### src/rtl/fetch_unit_pkg.sv
// Shared types and constants for the instruction fetch unit.
package fetch_unit_pkg;

    localparam int unsigned XLEN = 32;
    localparam logic [XLEN-1:0] INSTR_NOP = 32'h0000_0013;

    typedef enum logic [1:0] {
        IDLE,
        REQ,
        WAIT,
        DROP
    } fetch_state_e;

endpackage

### src/rtl/fetch_fifo.sv
// Fetch buffer: power-of-two FIFO with wrap-around pointers, synchronous flush,
// no bypass from write data to the head.
module fetch_fifo #(
    parameter int unsigned DEPTH = 2,
    parameter int unsigned WIDTH = 64,
    localparam int unsigned AW   = $clog2(DEPTH)
) (
    input  logic             clk,
    input  logic             reset,
    input  logic             push,
    input  logic             pop,
    input  logic             flush,
    input  logic [WIDTH-1:0] wdata,
    output logic [WIDTH-1:0] rdata,
    output logic             full,
    output logic             empty,
    output logic [AW:0]      count
);
    logic [WIDTH-1:0] mem_q [DEPTH];
    logic [WIDTH-1:0] mem_d [DEPTH];
    logic [AW-1:0]    wr_ptr_q, wr_ptr_d, rd_ptr_q, rd_ptr_d;
    logic [AW:0]      count_q, count_d;
    logic             do_push, do_pop;

    assign full  = (count_q == (AW + 1)'(DEPTH));
    assign empty = (count_q == '0);
    assign count = count_q;
    assign rdata = mem_q[rd_ptr_q];

    // A pop on empty is ignored; a push on full only lands if the head leaves this cycle.
    assign do_pop  = pop & ~empty;
    assign do_push = push & (~full | do_pop);

    always_comb begin
        mem_d    = mem_q;
        wr_ptr_d = wr_ptr_q;
        rd_ptr_d = rd_ptr_q;
        count_d  = count_q;
        if (flush) begin
            wr_ptr_d = '0;
            rd_ptr_d = '0;
            count_d  = '0;
        end else begin
            if (do_push) begin
                mem_d[wr_ptr_q] = wdata;
                wr_ptr_d        = wr_ptr_q + AW'(1);
            end
            if (do_pop) begin
                rd_ptr_d = rd_ptr_q + AW'(1);
            end
            if (do_push && !do_pop) begin
                count_d = count_q + (AW + 1)'(1);
            end else if (!do_push && do_pop) begin
                count_d = count_q - (AW + 1)'(1);
            end
        end
    end

    always_ff @(posedge clk or posedge reset) begin
        if (reset) begin
            for (int i = 0; i < DEPTH; i++) begin
                mem_q[i] <= '0;
            end
            wr_ptr_q <= '0;
            rd_ptr_q <= '0;
            count_q  <= '0;
        end else begin
            mem_q    <= mem_d;
            wr_ptr_q <= wr_ptr_d;
            rd_ptr_q <= rd_ptr_d;
            count_q  <= count_d;
        end
    end

    push_while_full_a : assert property (@(posedge clk) disable iff (reset)
        !(push && full && !pop && !flush))
        else $error("fetch_fifo: push while full");

endmodule

### src/rtl/fetch_unit.sv
// Instruction fetch: one outstanding memory request, credit-limited by the
// fetch buffer, with redirect flush and stale-response dropping.
module fetch_unit
    import fetch_unit_pkg::*;
#(
    parameter logic [XLEN-1:0] RESET_PC = 32'h0000_0000,
    parameter int unsigned     DEPTH    = 2
) (
    input  logic            clk,
    input  logic            reset,
    input  logic [XLEN-1:0] PC,
    output logic [XLEN-1:0] PCNext,
    output logic            imem_req,
    output logic [XLEN-1:0] imem_addr,
    input  logic            imem_gnt,
    input  logic            imem_rvalid,
    input  logic [XLEN-1:0] imem_rdata,
    input  logic            redirect,
    input  logic [XLEN-1:0] redirect_pc,
    output logic            if_valid,
    output logic [XLEN-1:0] if_instr,
    output logic [XLEN-1:0] if_pc,
    input  logic            id_ready
);
    localparam int unsigned CW = $clog2(DEPTH) + 1;

    fetch_state_e      state_q, state_d;
    logic [XLEN-1:0]   req_pc_q, req_pc_d;
    logic [XLEN-1:0]   pc_next;
    logic              push, pop, full, empty;
    logic [CW-1:0]     count;
    logic [2*XLEN-1:0] head;

    assign pop = ~empty & id_ready & ~redirect;

    always_comb begin
        state_d  = state_q;
        req_pc_d = req_pc_q;
        pc_next  = PC;
        imem_req = 1'b0;
        push     = 1'b0;
        unique case (state_q)
            IDLE: begin
                if (!redirect && !full) begin
                    state_d = REQ;
                end
            end
            REQ: begin
                imem_req = 1'b1;
                if (imem_gnt) begin
                    req_pc_d = PC;
                    pc_next  = PC + 32'd4;
                    state_d  = redirect ? DROP : WAIT;
                end else if (redirect) begin
                    state_d = IDLE;
                end
            end
            WAIT: begin
                if (redirect) begin
                    // A response arriving with the redirect is the one being dropped.
                    state_d = imem_rvalid ? IDLE : DROP;
                end else if (imem_rvalid) begin
                    push    = 1'b1;
                    state_d = (pop || count < CW'(DEPTH - 1)) ? REQ : IDLE;
                end
            end
            DROP: begin
                if (imem_rvalid) begin
                    state_d = IDLE;
                end
            end
            default: state_d = IDLE;
        endcase
        if (redirect) begin
            pc_next = redirect_pc;
        end
    end

    always_ff @(posedge clk or posedge reset) begin
        if (reset) begin
            state_q  <= IDLE;
            req_pc_q <= '0;
        end else begin
            state_q  <= state_d;
            req_pc_q <= req_pc_d;
        end
    end

    assign PCNext    = reset ? RESET_PC : pc_next;
    assign imem_addr = {PC[XLEN-1:2], 2'b00};
    assign if_valid  = ~empty;
    assign if_pc     = empty ? '0 : head[2*XLEN-1:XLEN];
    assign if_instr  = empty ? '0 : head[XLEN-1:0];

    fetch_fifo #(
        .DEPTH (DEPTH),
        .WIDTH (2 * XLEN)
    ) u_fifo (
        .clk   (clk),
        .reset (reset),
        .push  (push),
        .pop   (pop),
        .flush (redirect),
        .wdata ({req_pc_q, imem_rdata}),
        .rdata (head),
        .full  (full),
        .empty (empty),
        .count (count)
    );

endmodule
### config.mk
export PLATFORM = asap7
export DESIGN_NAME = fetch_unit
export DESIGN_NICKNAME = d
export VERILOG_FILES = /design/src/rtl/fetch_unit_pkg.sv /design/src/rtl/fetch_fifo.sv /design/src/rtl/fetch_unit.sv
export SDC_FILE = /design/constraint.sdc
export NUM_CORES = 1
export LEC_CHECK = 0
export BUFFER_PORTS_ARGS = -buffer_cell BUFx2_ASAP7_75t_R
export CORE_ASPECT_RATIO = 0.6
export CORE_MARGIN = 1
export CORE_UTILIZATION = 57
export CORNER = BC
export CTS_BUF_LIST = BUFx4_ASAP7_75t_R BUFx8_ASAP7_75t_R
export DETAILED_ROUTE_END_ITERATION = 12
export HOLD_SLACK_MARGIN = 5.0
export PLACE_DENSITY = 0.8
export SLEW_MARGIN = 20
export SYNTH_ARGS = -nofsm -noshare
export SYNTH_HDL_FRONTEND = slang
export SYNTH_SLANG_ARGS = --single-unit
### constraint.sdc
# times in ps, capacitances in fF
create_clock -name clk -period 590 [get_ports clk]
set_clock_uncertainty 20 [all_clocks]
set_input_delay 88.5 -clock clk [delete_from_list [all_inputs] [get_ports clk]]
set_output_delay 88.5 -clock clk [all_outputs]
set_load 1 [all_outputs]
### asap7_excerpts/config.mk
# Some lines of asap7/config.mk
# A value set with ?= is a default, which the design's own settings replace.
export DONT_USE_CELLS          = *x1p*_ASAP7* *xp*_ASAP7*
export DONT_USE_CELLS          += SDF* ICG*
export PLACE_DENSITY ?= 0.60
export MIN_ROUTING_LAYER       ?= M2
export MIN_CLK_ROUTING_LAYER   ?= M4
export MAX_ROUTING_LAYER       ?= M7
### asap7_excerpts/tech.lef
# Some lines of asap7/lef/asap7_tech_1x_201209.lef
LAYER M1
  TYPE ROUTING ;
  DIRECTION VERTICAL ;
  PITCH 0.036 ;
  WIDTH 0.018 ;
END M1
LAYER M2
  TYPE ROUTING ;
  DIRECTION HORIZONTAL ;
  WIDTH 0.018 ;
  PITCH 0.045 0.036 ;
END M2
LAYER M3
  TYPE ROUTING ;
  DIRECTION VERTICAL ;
  PITCH 0.036 ;
  WIDTH 0.018 ;
END M3
LAYER M4
  TYPE ROUTING ;
  DIRECTION HORIZONTAL ;
  PITCH 0.048 ;
  WIDTH 0.024 ;
END M4
LAYER M5
  TYPE ROUTING ;
  DIRECTION VERTICAL ;
  PITCH 0.048 ;
  WIDTH 0.024 ;
END M5
LAYER M6
  TYPE ROUTING ;
  DIRECTION HORIZONTAL ;
  PITCH 0.064 ;
  WIDTH 0.032 ;
END M6
LAYER M7
  TYPE ROUTING ;
  DIRECTION VERTICAL ;
  PITCH 0.064 ;
  WIDTH 0.032 ;
  TYPE ROUTING ;
  DIRECTION VERTICAL ;
END M7
# Some lines of asap7/lef/asap7sc7p5t_28_R_1x_220121a.lef
SITE asap7sc7p5t
  CLASS CORE ;
  SIZE 0.054 BY 0.270 ;
END asap7sc7p5t
### asap7_excerpts/setRC.tcl
# Some lines of asap7/setRC.tcl
# Resistance in kohm and capacitance in fF, per um of wire. Final timing uses extracted values instead.
set_layer_rc -layer M2 -resistance 4.62311E-02 -capacitance 1.84542E-01
set_layer_rc -layer M3 -resistance 3.63251E-02 -capacitance 1.53955E-01
set_layer_rc -layer M4 -resistance 2.03083E-02 -capacitance 1.89434E-01
set_layer_rc -layer M5 -resistance 1.93005E-02 -capacitance 1.71593E-01
set_layer_rc -layer M6 -resistance 1.18619E-02 -capacitance 1.76146E-01
set_layer_rc -layer M7 -resistance 1.25311E-02 -capacitance 1.47030E-01
set_wire_rc -signal -resistance 3.23151E-02 -capacitance 1.73323E-01
set_wire_rc -clock -resistance 5.13971E-02 -capacitance 1.44549E-01
### asap7_excerpts/cells.lib
/* Excerpt of the cell library that the flow read, with its values unchanged. It holds, for a
   selection of cell families, the type with the most total area after synthesis of run 1. It also
   covers part of the worst setup path after synthesis of run 1. Some of that path's arcs have their
   delay table, with only the index points near the path's slews and loads. Of an arc's conditions,
   only those that set its delay on the path are kept. All files have the units and conditions of
   the first. Other cells, attributes and tables are omitted. */
/* asap7/lib/NLDM/asap7sc7p5t_INVBUF_RVT_FF_nldm_220122.lib.gz */
library (asap7sc7p5t_INVBUF_RVT_FF_nldm_211120) {
  delay_model : table_lookup;
  capacitive_load_unit (1,ff);
  leakage_power_unit : "1pW";
  time_unit : "1ps";
  voltage_unit : "1V";
  nom_temperature : 0;
  nom_voltage : 0.77;
  operating_conditions (PVT_0P77V_0C) {
    process : 1;
    temperature : 0;
    voltage : 0.77;
  }
  lu_table_template (delay_template_7x7_x1) {
    variable_1 : input_net_transition;
    variable_2 : total_output_net_capacitance;
  }
  cell (BUFx2_ASAP7_75t_R) {
    area : 0.0729;
    pin (Y) {
      direction : output;
      function : "A";
      timing () {
        related_pin : "A";
        timing_sense : positive_unate;
        timing_type : combinational;
        cell_fall (delay_template_7x7_x1) {
          index_1 ("10, 20, 40");
          index_2 ("23.04, 46.08, 92.16");
          values ( \
            "41.4448, 68.2199, 121.71", \
            "44.5322, 71.325, 124.821", \
            "49.6531, 76.4239, 129.922" \
          );
        }
      }
    }
    pin (A) {
      direction : input;
      capacitance : 0.577042;
    }
  }
  cell (INVx1_ASAP7_75t_R) {
    area : 0.04374;
    pin (Y) {
      direction : output;
      function : "!A";
      timing () {
        related_pin : "A";
        timing_sense : negative_unate;
        timing_type : combinational;
        cell_fall (delay_template_7x7_x1) {
          index_1 ("5, 10");
          index_2 ("2.88, 5.76");
          values ( \
            "9.72935, 16.3992", \
            "11.3697, 17.9746" \
          );
        }
      }
    }
    pin (A) {
      direction : input;
      capacitance : 0.683716;
    }
  }
}
/* asap7/lib/NLDM/asap7sc7p5t_OA_RVT_FF_nldm_211120.lib.gz */
library (asap7sc7p5t_OA_RVT_FF_nldm_211120) {
  lu_table_template (delay_template_7x7_x1) {
    variable_1 : input_net_transition;
    variable_2 : total_output_net_capacitance;
  }
  cell (OA211x2_ASAP7_75t_R) {
    area : 0.11664;
    pin (Y) {
      direction : output;
      function : "(A1 * B * C) + (A2 * B * C)";
      timing () {
        related_pin : "B";
        timing_sense : positive_unate;
        timing_type : combinational;
        when : "(A1 * A2 * C)";
        cell_fall (delay_template_7x7_x1) {
          index_1 ("80, 160, 320");
          index_2 ("1.44, 2.88, 5.76");
          values ( \
            "48.6831, 51.7503, 56.5542", \
            "65.2794, 68.6959, 73.9071", \
            "90.0987, 93.9446, 99.7867" \
          );
        }
      }
    }
    pin (A1) {
      direction : input;
      capacitance : 0.541166;
    }
    pin (A2) {
      direction : input;
      capacitance : 0.570419;
    }
    pin (B) {
      direction : input;
      capacitance : 0.437017;
    }
    pin (C) {
      direction : input;
      capacitance : 0.447261;
    }
  }
  cell (OA21x2_ASAP7_75t_R) {
    area : 0.10206;
    leakage_power () {
      value : 118.393;
    }
    pin (Y) {
      direction : output;
      function : "(A1 * B) + (A2 * B)";
    }
    pin (A1) {
      direction : input;
      capacitance : 0.618357;
    }
    pin (A2) {
      direction : input;
      capacitance : 0.64849;
    }
    pin (B) {
      direction : input;
      capacitance : 0.636321;
    }
  }
}
/* asap7/lib/NLDM/asap7sc7p5t_SIMPLE_RVT_FF_nldm_211120.lib.gz */
library (asap7sc7p5t_SIMPLE_RVT_FF_nldm_250407) {
  cell (NAND2x1_ASAP7_75t_R) {
    area : 0.08748;
    cell_leakage_power : 73.0228;
    leakage_power () {
      value : 73.0228;
    }
    pin (Y) {
      direction : output;
      function : "(!A) + (!B)";
    }
    pin (A) {
      direction : input;
      capacitance : 1.07898;
    }
    pin (B) {
      direction : input;
      capacitance : 1.08055;
    }
  }
}
/* asap7/lib/NLDM/asap7sc7p5t_SEQ_RVT_FF_nldm_220123.lib */
library (asap7sc7p5t_SEQ_RVT_FF_nldm_220123) {
  cell (DFFASRHQNx1_ASAP7_75t_R) {
    area : 0.37908;
    leakage_power () {
      value : 190.671;
    }
    pin (QN) {
      direction : output;
      function : "IQN";
    }
    pin (CLK) {
      direction : input;
      capacitance : 0.503152;
    }
    pin (D) {
      direction : input;
      capacitance : 0.623429;
    }
    pin (RESETN) {
      direction : input;
      capacitance : 0.802909;
    }
    pin (SETN) {
      direction : input;
      capacitance : 1.16446;
    }
    ff (IQN,IQNN) {
      clear : "!SETN";
      clocked_on : "CLK";
      next_state : "!D";
      preset : "!RESETN";
    }
  }
}
* Word level (Yosys, flattened, before mapping)
Index checks and enable logic that the tools add are counted.
Storage, ports and cells: register bits after elaboration 166, input port bits 102, output and inout bits 130, logic and storage cells 84
Operators by class: reductions and logical operators 17, multiplexer cells 33, $add $sub $neg 5, equality and inequality tests 8, $lt $le $gt $ge 4, bitwise gates (word level) 10
Operator list (number):
- 2-to-1 mux 64 bit | 4
- 2-to-1 mux 32 bit | 6
- bitwise mux 128 bit | 1
- demux 64 bit (select 1 bit) | 1
- adder 32 x 3 -> 32 bit (second input constant) | 1
- 2-to-1 mux 2 bit | 10
- 2-to-1 mux 1 bit | 10
- case mux 2 bit (4 select lines) | 1
- == test 2 bit (second input constant) | 3
- inequality test 3 bit (second input constant) | 2
- bitwise AND 1 bit | 4
- >= comparator 2 bit (second input constant) | 2
- logical AND 1 bit | 4
- zero test 1 bit | 4
- zero test 2 bit | 2
- < comparator 2 x 1 -> 1 bit (second input constant) | 2
- inequality test 2 bit (second input constant) | 2
- NOT 1 -> 2 bit | 2
- AND reduction 2 bit | 2
- AND reduction 4 bit | 1
- nonzero test 2 bit | 2
- NOT 1 bit | 3
- nonzero test 3 bit | 1
- adder 1 bit (second input constant) | 2
- other kinds (5) | 5

* Depth between registers and ports, before layout
Gate-level depths: netlist of run 1.
word-level depth 12, depth in mapped cells 9, depth with buffers taken out 5

* Cells and area by module
From an unflattened synthesis of run 1, not the netlist that was laid out.
Second synthesis, totals: cells, all modules 1175, area total of the unflattened synthesis 152.113 um2
Modules (own cells, without submodules):
- fetch_fifo | instances 1, area each 101.185 um2, seq. area each 50.039 um2, cells an instance 728
- fetch_unit | instances 1, area each 50.928 um2, seq. area each 12.889 um2, cells an instance 447

* Worst setup path before layout of run 1
Ideal clock, no wire load.
path type input-to-output, start input reset, end output PCNext[3], buffers on the path 1, path slack 107.2 ps, stages 3, data arrival time 374.3 ps, data required time 481.5 ps, cell sequence INVx1 -> BUFx2 -> OA211x2
Between the ends: cells in the longest elaborated chain, start to end 1
Ends and longest elaborated chain:
- start: declaration | RTL line fetch_unit.sv:10 | input logic reset,
- 2-to-1 mux 32 bit | RTL line fetch_unit.sv:89 | assign PCNext = reset ? RESET_PC : pc_next;
- end: declaration | RTL line fetch_unit.sv:12 | output logic [XLEN-1:0] PCNext,
Every way passes these cells.

* Worst setup path after layout of run 1
start input redirect, end output PCNext[23]
Between the ends: cells in the longest elaborated chain, start to end 2
Ends and longest elaborated chain:
- start: declaration | RTL line fetch_unit.sv:18 | input logic redirect,
- 2-to-1 mux 32 bit | RTL line fetch_unit.sv:74 | if (redirect) begin
- 2-to-1 mux 32 bit | RTL line fetch_unit.sv:89
Every way passes these cells.

* The excerpt's cells in the synthesized netlist of run 1
Cells by type:
- DFFASRHQNx1 | number 166, area of all instances 62.927 um2
- OA21x2 | number 162, area of all instances 16.534 um2
- NAND2x1 | number 178, area of all instances 15.571 um2
- OA211x2 | number 76, area of all instances 8.865 um2
- BUFx2 | number 87, area of all instances 6.342 um2
- INVx1 | number 80, area of all instances 3.499 um2
- types not in the excerpt (32) | number 264, area of all instances 28.956 um2
- total | number 1013, area of all instances 142.694 um2

* Worst setup path after synthesis of run 1, arc by arc
Ideal clock, no wire load.
Start of the path: path type input-to-output, input arrival 88.5 ps
Arcs:
- INVx1 | timing arc A -> Y, transitions rise -> fall, input slew 0.0 ps, fanout 8, load capacitance 4.76 fF, arc delay 12.5 ps
- BUFx2 | timing arc A -> Y, transitions fall -> fall, input slew 24.2 ps, fanout 175, load capacitance 138.97 fF, arc delay 180.2 ps
- OA211x2 | timing arc B -> Y, transitions fall -> fall, input slew 347.0 ps, fanout 1, load capacitance 1.00 fF, arc delay 93.1 ps
End of the path: data arrival time 374.3 ps, data required time 481.5 ps, path slack 107.2 ps

==> impl_results.md, run 1 <==
- Status: finished with violations
- Failing checks: slew limit
- Total GRT Usage: 11.6%
- RSZ-0062 raised after global routing: false
- Synth Register Bits: 166
- Synth unique cells: 38
- Min Tclk post-route: 425 ps
- Initial Utilization: 57.7%
- Worst vdd ir: 2950 uV
- DR WL M3: 1420 um
- Core Util, Final: 67.0%
- Vias: 10611
- Cell Count, Final, Fillers Out: 1430
- Clock Pin Slew Worst Setup and Hold Paths: 14 ps
- Setup TNS: 0 ps
- Via/cell ratio: 7.42
- Critical path class: in2out
- Area delta synth->final: 16.2%
- Pins Over Slew Limit: 79
- FF/Latch Area: 62.9 sq um
- Most Frequent Cell on Critical Path: BUFx2
- XOR/XNOR Fraction of Synth Area: 1.80%
- Largest family of logic cells by synthesized area: compound AO/OA/AOI/OAI gates
- Worst hold path class: reg2reg
- Final global-route overflow total: 0
- Final Cycle Share: 72.1%
- CTS tree: done
- CP delay by family, top: buffers and inverters
- Worst-Margin Slew: 432 ps
- Power, Total: 1630 uW
- Detailed placer's ending HPWL: 2130 um
- Fmax achieved: 2350 MHz
- Post-synth top flop: DFFASRHQNx1
- Data arrival, critical path: 317 ps
- Pwr/cell area: 9860 nW/um^2
- Compound-Gate Fraction of Synth Area: 22.9%
- WL final: 3100 um
- Static leakage: 0.0905 uW
- Commonest non-fill, non-tap cell in the layout: BUFx2
- Antenna viol nets, final: 0
- Setup ws final: 165 ps
- Clock Sinks: 166
- Ys async rst share: 100%
- Deepest clock path buffer count: 2
- Port bufs: 229
- CP endpoint kind: primary output
- Vias in the first global route: 9506
- Worst slew margin: -35.1%
- Final Hold Fails: 0
- Post_cts resized: 0
- Area of the multi-input gates: 67.0 sq um
- Simple-gate area share of the yosys netlist: 22.2%
- Yosys warns: 1
- H-tree depth: 4
- Largest net degree at the start of global routing: 147
- Routed length on M2: 1130 um
- Synth Cell Area: 143 sq um
- Initial DRC count: 262
- Fill count: 1411
- Clock Latency Late Sink: 60 ps
- DRC errors left: 0
- Most frequent cells in the layout: BUFx2, NAND2x1, DFFASRHQNx1, TIEHIx1, OA21x2
- Core Area: 247 sq um
- Setup bufs post-CTS: 0
- Die area: 320 sq um
- Register area share after synthesis: 44.1%
- Die Y: 14.3 um
- Cts bufs inserted: 17
- DR pass1 iterations: 4
- Placed Cells incl. Taps: 1398
- Share of post-route cells with drive strength above 1: 46.0%
- Final nets: 1429
- First-pass GRT wire length: 4860 um
- Die span in x: 22.4 um
- # IOs: 232
- Hold_buf cts: 0
- Mapped Cells: 1013
- CP Cell Sequence: BUFx2 -> INVx1 -> BUFx6f -> OA21x2 -> OA211x2 -> BUFx2
- Final RePlAce weighted congestion: 0.583
- M4 wire len: 427 um
- Row count: 45
- Buf/Inv on CP: 4
- Critical path's slowest cell: INVx1
- Drt wl/cell: 2.17 um
- Pre-CTS setup slack: 170 ps
- Worst Path Required: 482 ps
- ANT cells: 0
- Post-synthesis adder-cell area fraction: 0%
- Max-cap violations: 0
- Syn Area/Cell: 0.141 sq um
- Critical path peak fanout: 41
- Max incr delay on CP: 62 ps
- CP Launch Type: input port
- Root buffer cell: BUFx4
- Endpoints failing setup: 0
[final cells by class]
class | instances | area share [%]
clock buffers | 26 | 2.39
multi-input cells | 654 | 40.4
tie cells | 168 | 4.43
well taps | 90 | 1.58
flip-flops and latches | 166 | 38.0
repair buffers | 238 | 10.7
clock inverters | 6 | 0.317
inverters | 82 | 2.20
[logic make-up after synthesis]
family,after synthesis
and+or+nand+nor,340
other,2
DFF,166
AOI/OAI and AO/OA,298
buffers and inverters,191
xor gates and xnor gates,16
[where the power goes]
group          internal [uW]  total, uW  leakage [uW]  switching [uW]
Sequential               648        783        0.0198             135
Clock                    176        329       0.00374             153
Combinational            287        522        0.0670             234
Total                   1110       1630        0.0905             523
[sequential cells by signal, indices dropped and copies added (netlist names)]
register / count
u_fifo.wr_ptr_q: 1
state_q: 2
u_fifo.count: 2
u_fifo.rd_ptr_q: 1
u_fifo.mem_q: 128
req_pc_q: 32
[final timing paths]
path | from | depth (start not counted) | slack (ps) | to
max | redirect | 6 | 165 | PCNext[23]
min | u_fifo.mem_q[123]$_DFFE_PP0P_ | 1 | 20 | u_fifo.mem_q[123]$_DFFE_PP0P_
max reg2reg | state_q[1]$_DFFE_PP0P_ | 5 | 252 | u_fifo.mem_q[89]$_DFFE_PP0P_
min reg2reg | u_fifo.mem_q[123]$_DFFE_PP0P_ | 1 | 20 | u_fifo.mem_q[123]$_DFFE_PP0P_
max in group asynchronous | reset | 3 | 333 | u_fifo.mem_q[120]$_DFFE_PP0P_
min in group asynchronous | reset | 2 | 35 | req_pc_q[7]$_DFFE_PP0P_
[cells in the mapped netlist (all sizes together) (2+ instances only)]
| cell | n | area [sq um] |
|---|---|---|
| OR4 | 5 | 0.510 |
| AO21 | 8 | 0.700 |
| AND4 | 20 | 2.04 |
| AND5 | 16 | 2.22 |
| BUF | 109 | 9.17 |
| XNOR2 | 7 | 1.12 |
| NAND3 | 3 | 0.481 |
| AND3 | 20 | 1.76 |
| NAND2 | 178 | 15.6 |
| XOR2 | 9 | 1.44 |
| OAI21 | 5 | 0.583 |
| OA211 | 76 | 8.86 |
| OR5 | 2 | 0.233 |
| AOI21 | 37 | 4.32 |
| OR2 | 40 | 3.50 |
| NOR3 | 5 | 0.933 |
| AO32 | 2 | 0.233 |
| NOR2 | 5 | 0.437 |
| OA31 | 2 | 0.437 |
| AND2 | 41 | 3.59 |
| OA21 | 162 | 16.5 |
| AOI211 | 3 | 0.525 |
| DFFASRHQN | 166 | 62.9 |
| OR3 | 5 | 0.437 |
| INV | 82 | 3.62 |
[metrics by stage]
stage	instance area [sq um]	hold WS (ps)
detailed placement	161	19.8
finish	166	19.8
global route	166	19.3
global placement	161	19.2
CTS	166	20.0
floorplan	150	18.4
[routing by layer]
layer / global-route usage (%) / vias to the layer above / part of all wire, %
M5: 3.37 / 0 / 4.1
M2: 29.1 / 5733 / 36
M6: 0 / 0 / 0
M7: 0 / - / 0
M3: 21.0 / 858 / 46
M4: 3.86 / 180 / 14
M1: - / 3840 / -
Note: power is estimated with default switching activity, not from simulation.
==> run 2: changes to the inputs <==
--- a/config.mk
+++ b/config.mk
@@ -8,12 +8,12 @@
 export BUFFER_PORTS_ARGS = -buffer_cell BUFx2_ASAP7_75t_R
 export CORE_ASPECT_RATIO = 0.6
 export CORE_MARGIN = 1
-export CORE_UTILIZATION = 57
+export CORE_UTILIZATION = 52
 export CORNER = BC
 export CTS_BUF_LIST = BUFx4_ASAP7_75t_R BUFx8_ASAP7_75t_R
 export DETAILED_ROUTE_END_ITERATION = 12
 export HOLD_SLACK_MARGIN = 5.0
-export PLACE_DENSITY = 0.8
+export PLACE_DENSITY = 0.77
 export SLEW_MARGIN = 20
 export SYNTH_ARGS = -nofsm -noshare
 export SYNTH_HDL_FRONTEND = slang
==> constraint.sdc (replaced) <==
# times in ps, capacitances in fF
create_clock -name clk -period 375 [get_ports clk]
set_clock_uncertainty 20 [all_clocks]
set_input_delay 56.25 -clock clk [delete_from_list [all_inputs] [get_ports clk]]
set_output_delay 56.25 -clock clk [all_outputs]
set_load 1 [all_outputs]
==> run 2 against run 1 <==
Against the previous run:
- the flow now finishes without violations
- via count increased by 2.2%
- flip-flop and latch count unchanged
- total power increased by 58%
- non-clock buffer count increased by 61
- largest power group unchanged
- design area increased by 3.4%
- highest routed layer is now M6
- first-iteration DRC count decreased by 3.4%
- global-route usage decreased by 0.70 points
==> impl_results.md, run 2 (synthesized netlist as in run 1, its figures left out) <==
- Worst-Margin Slew: 261 ps (was 432 ps)
- Antenna viol nets, final: 0 (unchanged)
- Worst vdd ir: 6020 uV (was 2950 uV)
- Core Area: 271 sq um (was 247 sq um)
- Cts bufs inserted: 17 (unchanged)
- Design Area, Final: 171 sq um (was 166 sq um)
- First-pass GRT wire length: 4950 um (was 4860 um)
- Placed Cells incl. Taps: 1414 (was 1398)
- CP Cell Sequence: AND5x2 -> AND3x1 -> AND5x1 -> AO221x1 -> BUFx2 (was BUFx2 -> INVx1 -> BUFx6f -> OA21x2 -> OA211x2 -> BUFx2)
- Endpoints failing setup: 0 (unchanged)
- CTS tree: done (unchanged)
- RSZ-0062 raised after global routing: false (unchanged)
- Vias: 10845 (was 10611)
- Critical path peak fanout: 14 (was 41)
- Deepest clock path buffer count: 2 (unchanged)
- CP Launch Type: register (was input port)
- Pwr/cell area: 15000 nW/um^2 (was 9860 nW/um^2)
- Cell Count, Final, Fillers Out: 1495 (was 1430)
- Largest Register: u_fifo.mem_q (unchanged)
- CP endpoint kind: primary output (unchanged)
- Critical path's slowest cell: DFFASRHQNx1 (was INVx1)
- Status: complete, no violations (was finished with violations)
- WL final: 3180 um (was 3100 um)
- Min Tclk post-route: 366 ps
- Most frequent cells in the layout: BUFx2, NAND2x1, DFFASRHQNx1, TIEHIx1, OA21x2 (unchanged)
- H-tree depth: 4 (unchanged)
- Commonest non-fill, non-tap cell in the layout: BUFx2 (unchanged)
- Port bufs: 229 (unchanged)
- Total GRT Usage: 10.9% (was 11.6%)
- Clock Latency Late Sink: 51 ps (was 60 ps)
- Area post-placement: 163 sq um (was 161 sq um)
- DR pass1 iterations: 4 (unchanged)
- DRC errors left: 0 (unchanged)
- Max incr delay on CP: 68 ps (was 62 ps)
- Via/cell ratio: 7.25 (was 7.42)
- Worst slew margin: 18.4% (was -35.1%)
- Area delta synth->final: 20.1% (was 16.2%)
- Share of post-route cells with drive strength above 1: 48.3% (was 46.0%)
- Initial Utilization: 52.7% (was 57.7%)
- Die area: 347 sq um (was 320 sq um)
- Final Hold Fails: 0 (unchanged)
- Initial DRC count: 253 (was 262)
- Fmax achieved: 2730 MHz
- Detailed placer's ending HPWL: 2230 um (was 2130 um)
- ANT cells: 0 (unchanged)
- Max-cap violations: 0 (unchanged)
- Drt wl/cell: 2.12 um (was 2.17 um)
- Die Y: 14.8 um (was 14.3 um)
- Clock Pin Slew Worst Setup and Hold Paths: 14 ps (about the same)
- Largest regs: u_fifo.mem_q (128), req_pc_q (32) (unchanged)
- Largest net degree at the start of global routing: 103 (was 147)
- Setup bufs post-CTS: 0 (unchanged)
- Static leakage: 0.0945 uW (was 0.0905 uW)
- Critical path class: reg2out (was in2out)
- Setup TNS: 0 ps (unchanged)
- Die span in x: 23.4 um (was 22.4 um)
- Pins Over Slew Limit: 0 (was 79)
- Vias in the first global route: 9719 (was 9506)
- Buf/Inv on CP: 1 (was 4)
- Final Cycle Share: 97.6%
- Final global-route overflow total: 0 (unchanged)
- Root buffer cell: BUFx8 (was BUFx4)
- Worst Path Required: 299 ps (was 482 ps)
- Max FFs per register: 128 (unchanged)
- Worst hold path class: in2reg (was reg2reg)
- Core Util, Final: 63.3% (was 67.0%)
- Final nets: 1490 (was 1429)
- Post_cts resized: 0 (unchanged)
- Final RePlAce weighted congestion: 0.591 (was 0.583)
- Clock Sinks: 166 (unchanged)
- CP delay by family, top: simple AND/OR/NAND/NOR gates (was buffers and inverters)
- # IOs: 232 (unchanged)
- Row count: 47 (was 45)
- Data arrival, critical path: 290 ps (was 317 ps)
[run 2: changes by cell type in the layout (fill, tap and decap cells not counted), moves of 2 or more]
| cell | change |
|---|---|
| BUFx2 | +49 |
| BUFx4 | -7 |
| BUFx3 | +6 |
| BUFx6f | +6 |
| CKINVDCx5p33 | +3 |
| INVx3 | +2 |
[run 2: metal layers]
metal	part of all wire, %	routed length, um	GRT usage (%)	vias to the layer above
M7	0	0	0	-
M5	5.4	170	4.17	4
M1	-	-	-	3962
M3	45	1430	19.3	805
M4	12	393	4.08	200
M6	0.063	2	0	0
M2	37	1180	26.5	5874
[run 2: what timing repair did]
item | CTS | global route
hold buffers | 43 | 6
hold endpoints to repair | 43 | 6
setup endpoints to repair | 0 | 0
[run 2: cell type report]
| class | instances | area, sq um |
|---|---|---|
| Timing Repair Buffer | 299 | 22.7 |
| Fill cell | 1447 | 99.3 |
| Tap cell | 94 | 2.74 |
| Multi-Input combinational cell | 654 | 67.0 |
| Tie cell | 168 | 7.35 |
| Sequential cell | 166 | 62.9 |
| Inverter | 82 | 3.65 |
| Clock inverter | 13 | 1.78 |
| Clock buffer | 19 | 3.25 |
[run 2: stage by stage]
| stage | power, uW | setup slack (ps) | hold slack, ps |
|---|---|---|---|
| after CTS | 2580 | 13.3 | 5.03 |
| after global placement | 2050 | 55.4 | 19.5 |
| after floorplan | 1930 | 28.2 | 18.4 |
| final | 2580 | 9.12 | 8.13 |
| after global routing | 2660 | 3.52 | 5.51 |
| after detailed placement | 2060 | 53.2 | 19.8 |
[run 2: path summary, 6_finish.rpt]
| kind | from | cells past startpoint | slack, ps | to |
|---|---|---|---|---|
| worst max-delay path | state_q[1]$_DFFE_PP0P_ | 5 | 9 | PCNext[22] |
| max in group asynchronous | reset | 3 | 207 | req_pc_q[21]$_DFFE_PP0P_ |
| min in group asynchronous | reset | 3 | 29 | req_pc_q[14]$_DFFE_PP0P_ |
| worst min-delay path | PC[5] | 2 | 8 | req_pc_q[5]$_DFFE_PP0P_ |
| worst max register to register | state_q[1]$_DFFE_PP0P_ | 5 | 71 | u_fifo.mem_q[91]$_DFFE_PP0P_ |
| worst min register to register | u_fifo.mem_q[114]$_DFFE_PP0P_ | 1 | 20 | u_fifo.mem_q[114]$_DFFE_PP0P_ |
[run 2: worst reg2reg max path: stages (launching register included)]
cell and delay, ps:
DFFASRHQNx1 67, OR4x1 59, OR3x2 64, BUFx3 44, NAND2x1 17, OA21x2 17
[run 2: where the power goes]
part / total, uW / internal, uW / switching (uW)
combinational: 831 / 459 / 372
clock: 514 / 245 / 269
sequential: 1230 / 1020 / 216
